### src/rtl/ysyx_22040237_core_pkg.sv
// Shared state encoding and trap-cause codes for the multi-cycle core sequencer.
package ysyx_22040237_core_pkg;

  typedef enum logic [2:0] {
    ST_RST    = 3'd0,
    ST_FETCH  = 3'd1,
    ST_WAIT_I = 3'd2,
    ST_EXEC   = 3'd3,
    ST_MEM    = 3'd4,
    ST_WAIT_D = 3'd5,
    ST_HALT   = 3'd6,
    ST_TRAP   = 3'd7
  } state_t;

  localparam logic [1:0] TRAP_NONE  = 2'd0;
  localparam logic [1:0] TRAP_ILL   = 2'd1;
  localparam logic [1:0] TRAP_IF_TO = 2'd2;
  localparam logic [1:0] TRAP_DM_TO = 2'd3;

endpackage

### src/rtl/ysyx_22040237_wait_timer.sv
// Response-wait timer shared by the fetch and data wait states.
// Latency: expired is combinational from the count; the count is registered.
// Backpressure: none; clr dominates en.
module ysyx_22040237_wait_timer #(
  parameter int TO_W = 8
) (
  input  logic clk,
  input  logic rst,
  input  logic clr,
  input  logic en,
  output logic expired
);

  // Flags the wait cycle whose increment would reach all-ones, so a valid
  // arriving in that same cycle still beats the trap.
  localparam logic [TO_W-1:0] LAST = ~{{(TO_W-1){1'b0}}, 1'b1};

  logic [TO_W-1:0] cnt;

  always_ff @(posedge clk) begin
    if (rst || clr) begin
      cnt <= '0;
    end else if (en) begin
      cnt <= cnt + 1'b1;
    end
  end

  assign expired = (cnt == LAST);

endmodule

### src/rtl/ysyx_22040237_core_seq.sv
// Multi-cycle fetch / execute / memory sequencer producing commit strobes.
// Latency: ALU 3 cycles minimum, store 4, load 5; halted/trapped one cycle after the deciding edge.
// Backpressure: FETCH and MEM stall indefinitely on ready; response waits trap on timeout.
module ysyx_22040237_core_seq
  import ysyx_22040237_core_pkg::*;
#(
  parameter int TO_W  = 8,
  parameter int CNT_W = 64
) (
  input  logic             clk,
  input  logic             rst,
  output logic             if_req,
  input  logic             if_ready,
  input  logic             if_rvalid,
  input  logic [31:0]      if_rdata,
  output logic [31:0]      inst,
  output logic             inst_valid,
  input  logic             dec_ld,
  input  logic             dec_st,
  input  logic             dec_ebreak,
  input  logic             dec_invalid,
  output logic             dm_req,
  output logic             dm_we,
  input  logic             dm_ready,
  input  logic             dm_rvalid,
  output logic             pc_we,
  output logic             rd_we,
  output logic [CNT_W-1:0] instret,
  output logic             halted,
  output logic             trapped,
  output logic [1:0]       trap_cause
);

  state_t     state, state_nxt;
  logic       retire;
  logic [1:0] cause_nxt;
  logic       tmr_clr, tmr_en, tmr_exp;

  always_comb begin
    state_nxt = state;
    pc_we     = 1'b0;
    rd_we     = 1'b0;
    retire    = 1'b0;
    cause_nxt = TRAP_NONE;
    unique case (state)
      ST_RST:   state_nxt = ST_FETCH;
      ST_FETCH: if (if_ready) state_nxt = ST_WAIT_I;
      ST_WAIT_I: begin
        if (if_rvalid) begin
          state_nxt = ST_EXEC;
        end else if (tmr_exp) begin
          state_nxt = ST_TRAP;
          cause_nxt = TRAP_IF_TO;
        end
      end
      ST_EXEC: begin
        if (dec_invalid) begin
          state_nxt = ST_TRAP;
          cause_nxt = TRAP_ILL;
        end else if (dec_ebreak) begin
          // ebreak retires but does not move the pc or write a register
          state_nxt = ST_HALT;
          retire    = 1'b1;
        end else if (dec_ld || dec_st) begin
          state_nxt = ST_MEM;
        end else begin
          state_nxt = ST_FETCH;
          pc_we     = 1'b1;
          rd_we     = 1'b1;
          retire    = 1'b1;
        end
      end
      ST_MEM: begin
        if (dm_ready) begin
          if (dec_st) begin
            state_nxt = ST_FETCH;
            pc_we     = 1'b1;
            retire    = 1'b1;
          end else begin
            state_nxt = ST_WAIT_D;
          end
        end
      end
      ST_WAIT_D: begin
        if (dm_rvalid) begin
          state_nxt = ST_FETCH;
          pc_we     = 1'b1;
          rd_we     = 1'b1;
          retire    = 1'b1;
        end else if (tmr_exp) begin
          state_nxt = ST_TRAP;
          cause_nxt = TRAP_DM_TO;
        end
      end
      default: state_nxt = state;
    endcase
  end

  always_ff @(posedge clk) begin
    if (rst) begin
      state      <= ST_RST;
      inst       <= '0;
      instret    <= '0;
      trap_cause <= TRAP_NONE;
    end else begin
      state <= state_nxt;
      if (state == ST_WAIT_I && if_rvalid) inst <= if_rdata;
      if (retire) instret <= instret + 1'b1;
      if (cause_nxt != TRAP_NONE) trap_cause <= cause_nxt;
    end
  end

  assign tmr_clr = !(state == ST_WAIT_I || state == ST_WAIT_D);
  assign tmr_en  = (state == ST_WAIT_I && !if_rvalid) || (state == ST_WAIT_D && !dm_rvalid);

  ysyx_22040237_wait_timer #(.TO_W(TO_W)) u_wait_timer (
    .clk     (clk),
    .rst     (rst),
    .clr     (tmr_clr),
    .en      (tmr_en),
    .expired (tmr_exp)
  );

  assign if_req     = (state == ST_FETCH);
  assign dm_req     = (state == ST_MEM);
  // both decode flags high is a store
  assign dm_we      = dm_req && dec_st;
  assign inst_valid = (state == ST_EXEC) || (state == ST_MEM) || (state == ST_WAIT_D);
  assign halted     = (state == ST_HALT);
  assign trapped    = (state == ST_TRAP);

endmodule

### config.mk
export PLATFORM = ihp-sg13g2
export DESIGN_NAME = ysyx_22040237_core_seq
export DESIGN_NICKNAME = d
export VERILOG_FILES = /design/src/rtl/ysyx_22040237_core_pkg.sv /design/src/rtl/ysyx_22040237_wait_timer.sv /design/src/rtl/ysyx_22040237_core_seq.sv
export SDC_FILE = /design/constraint.sdc
export NUM_CORES = 1
export LEC_CHECK = 0
export ABC_CLOCK_PERIOD_IN_PS = 2000
export BUFFER_PORTS_ARGS = -buffer_cell sg13g2_buf_2
export CORE_ASPECT_RATIO = 1.4
export CORE_MARGIN = 22
export CORE_UTILIZATION = 49
export CTS_CLUSTER_SIZE = 5
export DETAILED_ROUTE_END_ITERATION = 8
export MAX_ROUTING_LAYER = Metal4
export PLACE_DENSITY_LB_ADDON = 0.08
export REMOVE_ABC_BUFFERS = 1
export SYNTH_ARGS = -nofsm -noshare
export SYNTH_HDL_FRONTEND = slang
export SYNTH_HIERARCHICAL = 1
export SYNTH_SLANG_ARGS = --single-unit
### constraint.sdc
create_clock -name clk -period 2 [get_ports clk]
set_input_delay 0.4 -clock clk [delete_from_list [all_inputs] [get_ports clk]]
set_output_delay 0.4 -clock clk [all_outputs]
set_load 0.05 [all_outputs]
==> qor.yml, run 1 <==
fin_nets: 973
route.detailed.drc: 0
ys_seq_area_share_pct: 50.9
hold_violations: 0
p_leak_nw: 540
grt_pass1_wl_um: 34700
dr.pass1.iters: 4
clock_path_buffers: 2
root_buffer: "buf_8"
yosys-mux-area-fraction_pct: 0.691
worstSetupStartpointType: "register"
maxCapViolations: 0
cts_hold_buf: 0
peakVddDrop_v: 0.0116
synth-xor-area-share_pct: 4.56
finalHoldWorstSlack_ps: 266
ys_types: 33
routed-wl-metal4_um: 361
yosysWarnings: 4
crit_type: "register to register"
drt-initial-drc-count: 240
arrival_ps: 1940
cts-resized-gates: 0
num_tap_cells: 0
diodes: 0
drv_fanout: 1
final_common_cell: "buf_2"
hp-class: "input port to register"
cts_setup_buffers: 0
cts.sinks: 109
track_usage_pct: 11.3
via_per_inst: 5.50
hpwlAfterDp_um: 18000
relSlewSlack_pct: 82.9
netlist_area_mm2: 0.0105
postLayoutCoreUtil_pct: 63.5
status: "finished, violations left"
max_freq_mhz: 566
place_congestion: 0.716
setup_ws_ps: 234
setup_tns_ps: 0
clk_latency_ps: 300
routed-via-count: 5130
slew_violations: 0
syn_to_final_growth_pct: 27.0
io_pins: 148
grt_pass1_vias: 5216
cts_buffers: 17
detail-route-antenna-nets: 0
initial_core_util_pct: 50.0
wl_metal2_um: 12900
layout_min_cycle_time_ps: 1770
min_period_over_period_pct: 88.3
h-tree-depth: 4
violations: "fanout limit"
worstMarginPinSlew_ps: 428
endpoint_kind: "register"
drive_gt1_share_pct: 19.0
coreArea_mm2: 0.0210
dr_wl_metal3_um: 8890
drt_wl_total_um: 22200
syn_inst: 651
die_w_um: 168
synthFlopType: "dfrbpq_1"
synth_compound_area_share_pct: 10.9
rsz0062_at_grt: "no"
power.density_mw_per_mm2: 394
grt_max_degree: 17
cp_max_fo: 8
clock-skew-final_ps: 14.7
final_cell_mix: "buf_2 (149), dfrbpq_1 (109), tiehi (109), nand2_1 (86), a21oi_1 (72)"
setup_viol: 0
antenna_found_initial: 0
tritoncts: "done"
row_count: 45
synth-simple-area-share_pct: 26.7
port_buffers: 147
synth_comb_area_leader: "simple AND/OR/NAND/NOR gates"
syn_avg_cell_area_um2: 16.1
synth_seq_cells: 109
grt_overflow_total: 0
die-area_mm2: 0.0364
critPathRequiredTime_ps: 2170
avgRoutedWirePerCell_um: 23.8
die_y_um: 217
dp_slack_ps: 190
cts.reportedPaths.clkPinSlew_ps: 30
[through the flow]
| stage | cells | instance area (um2) | power [mW] |
|---|---|---|---|
| after floorplan | 712 | 10800 | 3.30 |
| after global placement | 912 | 12600 | 3.46 |
| after detailed placement | 912 | 12600 | 3.46 |
| after CTS | 932 | 13300 | 5.29 |
| after global routing | 932 | 13300 | 5.41 |
| final | 932 | 13300 | 5.26 |
[path summary, 6_finish.rpt]
check	endpoint	cells after the start	slack, ps	start
setup / recovery	instret[37]	8	230	instret[11]
hold / removal	inst[24]	3	270	if_rdata[24]
setup reg to reg	instret[37]	8	230	instret[11]
hold reg to reg	inst[1]	2	300	inst[1]
[registers in the layout, summed over array words and instances (netlist names)]
register and flops:
u_wait_timer/cnt 8, state 3, trap_cause 2, inst 32, instret 64
[routing by layer]
metal	part of all wire, %	global-route usage [%]
Metal3	40	11.7
Metal2	58	22.0
Metal4	1.6	0.123
Metal5	0	-
[synthesized netlist by cell type (3+ instances only)]
master / instances / area share (%)
nand2_1: 86 / 5.9
o21ai_1: 25 / 2.2
inv_1: 34 / 1.8
nor3_1: 16 / 1.4
nor4_1: 23 / 2.4
buf_1: 29 / 2.0
or2_1: 8 / 0.69
xnor2_1: 31 / 4.3
nor3_2: 3 / 0.47
nor2b_1: 5 / 0.43
a21oi_1: 72 / 6.2
nand3_1: 34 / 2.9
a21o_1: 16 / 1.9
nand4_1: 20 / 2.1
dfrbpq_1: 109 / 51
and3_1: 3 / 0.36
and4_1: 5 / 0.69
or4_1: 3 / 0.41
buf_8: 4 / 0.90
or3_1: 13 / 1.6
and2_1: 12 / 1.0
nor2_1: 54 / 3.7
mux2_1: 4 / 0.69
nand2b_1: 6 / 0.52
nor4_2: 4 / 0.83
nand3b_1: 8 / 0.97
buf_2: 7 / 0.60
buf_4: 6 / 0.83
a221oi_1: 3 / 0.41
[area by class of cell]
| cell class | count | area [um2] |
|---|---|---|
| clock buffers | 17 | 749 |
| repair buffers | 200 | 1740 |
| multi-input cells | 460 | 4510 |
| inverters | 34 | 185 |
| clock inverters | 3 | 16.3 |
| flip-flops and latches | 109 | 5340 |
| fillers | 1110 | 7650 |
| tie cells | 109 | 791 |
[report_power, final]
group	total (mW)	switching (mW)	internal [mW]
registers	3.04	0.0242	3.02
logic	0.398	0.278	0.121
clock network	1.82	0.615	1.20
total	5.26	0.917	4.34
[kinds of logic (layout without fill, tap and decap cells)]
family / Yosys count / after routing
compound gates: 118 / 118
xor+xnor: 33 / 33
buf+inv: 80 / 254
flops: 109 / 109
mux: 4 / 4
other cells: 2 / 109
simple gates: 305 / 305
[critical path: stages (launching register included)]
cell,delay [ps]
dfrbpq_1,260
nand4_1,240
nor3_2,150
nand4_1,140
buf_1,200
or3_2,260
buf_1,150
or3_1,170
a21oi_1,80
Power figures use the tool's default switching activity.
==> run 2, diff against run 1 <==
- PLACE_DENSITY: not set -> 0.81
- PLACE_DENSITY_LB_ADDON: 0.08 -> not set
==> run 2 against run 1 <==
Net effect:
- the run still ends with fanout limit unresolved
- via count up 0.21%
- clock-buffer cell count unchanged
- clock power about the same
- sequential power about the same
- combinational power down 1%
- sequential share of layout area down 0.13 points
- total power down 0.21%
- critical path depth unchanged
- non-clock buffer count up 9
==> qor.yml, run 2 (synthesis results as in run 1) <==
grt_pass1_wl_um: 33200  # was 34700 um
cp_max_fo: 8  # unchanged
clock-skew-final_ps: 4.06  # was 14.7 ps
worstMarginPinSlew_ps: 447  # was 428 ps
die_y_um: 217  # unchanged
endpoint_kind: "register"  # unchanged
io_pins: 148  # unchanged
dr.pass1.iters: 4  # unchanged
setup_tns_ps: 0  # unchanged
min_period_over_period_pct: 91.2  # was 88.3%
via_per_inst: 5.46  # was 5.50
largest_reg_flops: 64  # unchanged
status: "finished, violations left"  # unchanged
num_tap_cells: 0  # unchanged
final_cell_mix: "buf_2 (150), dfrbpq_1 (109), tiehi (109), nand2_1 (86), a21oi_1 (72)"  # was buf_2 (149), dfrbpq_1 (109), tiehi (109), nand2_1 (86), a21oi_1 (72)
h-tree-depth: 4  # unchanged
fin_nets: 982  # was 973
rsz0062_at_grt: "no"  # unchanged
drt-initial-drc-count: 305  # was 240
grt_overflow_total: 0  # unchanged
regMostFlops: "instret"  # unchanged
fillers: 1095  # was 1110
worstSetupStartpointType: "register"  # unchanged
route.detailed.drc: 0  # unchanged
die-area_mm2: 0.0364  # unchanged
critPathRequiredTime_ps: 2170  # about the same
cts.reportedPaths.clkPinSlew_ps: 30  # about the same
port_buffers: 147  # unchanged
coreArea_mm2: 0.0210  # unchanged
critical_path.top_delay_family: "simple AND/OR/NAND/NOR gates"  # unchanged
relSlewSlack_pct: 82.2  # was 82.9%
dp_slack_ps: 194  # was 190 ps
hp-class: "input port to register"  # unchanged
critPathBufInv: 2  # unchanged
drt_wl_total_um: 21100  # was 22200 um
place_congestion: 0.714  # was 0.716
path_cells: "nand4_1 -> nor3_2 -> nand4_1 -> buf_1 -> or3_2 -> buf_1 -> or3_1 -> a21oi_1"  # unchanged
layout_min_cycle_time_ps: 1820  # was 1770 ps
clock_path_buffers: 2  # unchanged
p_leak_nw: 539  # was 540 nW
hpwlAfterDp_um: 16800  # was 18000 um
maxCapViolations: 0  # unchanged
row_count: 45  # unchanged
peakVddDrop_v: 0.00950  # was 0.0116 V
seqCellArea_mm2: 0.00534  # unchanged
cts.sinks: 109  # unchanged
routed-via-count: 5141  # was 5130
slowest_stage: "or3_2"  # was dfrbpq_1
violations: "fanout limit"  # unchanged
cts_hold_buf: 0  # unchanged
place_area_mm2: 0.0126  # about the same
hold_violations: 0  # unchanged
max_freq_mhz: 548  # was 566 MHz
diodes: 0  # unchanged
detail-route-antenna-nets: 0  # unchanged
slew_violations: 0  # unchanged
setup_ws_ps: 177  # was 234 ps
final_common_cell: "buf_2"  # unchanged
slowest_delay_ps: 260  # about the same
multiInputGateArea_mm2: 0.00451  # about the same
top_regs: "instret: 64 flops, inst: 32 flops, u_wait_timer/cnt: 8 flops"  # unchanged
arrival_ps: 1990  # was 1940 ps
grt_max_degree: 17  # unchanged
initial_core_util_pct: 50.0  # unchanged
root_buffer: "buf_8"  # unchanged
setup_viol: 0  # unchanged
crit_type: "register to register"  # unchanged
cts-resized-gates: 0  # unchanged
postLayoutCoreUtil_pct: 63.7  # was 63.5%
cts_setup_buffers: 0  # unchanged
track_usage_pct: 11.0  # was 11.3%
syn_to_final_growth_pct: 27.4  # was 27.0%
final_area_mm2: 0.0134  # was 0.0133 mm2
avgRoutedWirePerCell_um: 22.5  # was 23.8 um
antenna_found_initial: 0  # unchanged
cts_buffers: 17  # unchanged
tritoncts: "done"  # unchanged
drv_fanout: 1  # unchanged
die_w_um: 168  # unchanged
drive_gt1_share_pct: 18.7  # was 19.0%
grt_pass1_vias: 5127  # was 5216
clk_latency_ps: 300  # about the same
power.density_mw_per_mm2: 392  # was 394 mW/mm2
## run 2: cell types whose count changed in the layout (fill, tap and decap cells not counted), sizes merged
cell and delta:
buf +9
## run 2: through the flow
step	total power, mW	cells	hold slack [ps]
floorplan	3.30	712	289
global placement	3.46	921	286
detailed placement	3.46	921	292
CTS	5.28	941	256
global route	5.40	941	249
finish	5.25	941	274
## run 2: layout make-up
type / instances / share of cell area (%)
Clock inverter: 3 / 0.122
Multi-Input combinational cell: 460 / 33.7
Sequential cell: 109 / 39.9
Inverter: 34 / 1.38
Timing Repair Buffer: 209 / 13.4
Tie cell: 109 / 5.91
Clock buffer: 17 / 5.60
## run 2: report_power, final
group | switching [mW] | total (mW) | internal, mW
clock | 0.608 | 1.81 | 1.20
combinational | 0.274 | 0.394 | 0.121
sequential | 0.0249 | 3.04 | 3.02
## run 2: worst paths after layout
check / start / end / slack (ps) / depth (start not counted)
worst max-delay path: instret[12] / instret[42] / 180 / 8
worst min-delay path: if_rdata[3] / inst[3] / 270 / 3
worst max register to register: instret[12] / instret[42] / 180 / 8
worst min register to register: inst[12] / inst[12] / 300 / 2
## run 2: metal layers
| layer | wire (um) | part of all wire [%] | global-route usage, % | up-vias |
|---|---|---|---|---|
| Metal1 | - | - | - | 2790 |
| Metal2 | 11100 | 52 | 20.1 | 2252 |
| Metal3 | 9440 | 45 | 12.4 | 99 |
| Metal4 | 611 | 2.9 | 0.0123 | 0 |
| Metal5 | 0 | 0 | - | - |
## run 2: worst register-to-register path: cells and delay by family (launching register included)
kind,cells,stage delay [ps]
compound gates,1,70
buf+inv,2,350
flops,1,240
simple gates,5,1030
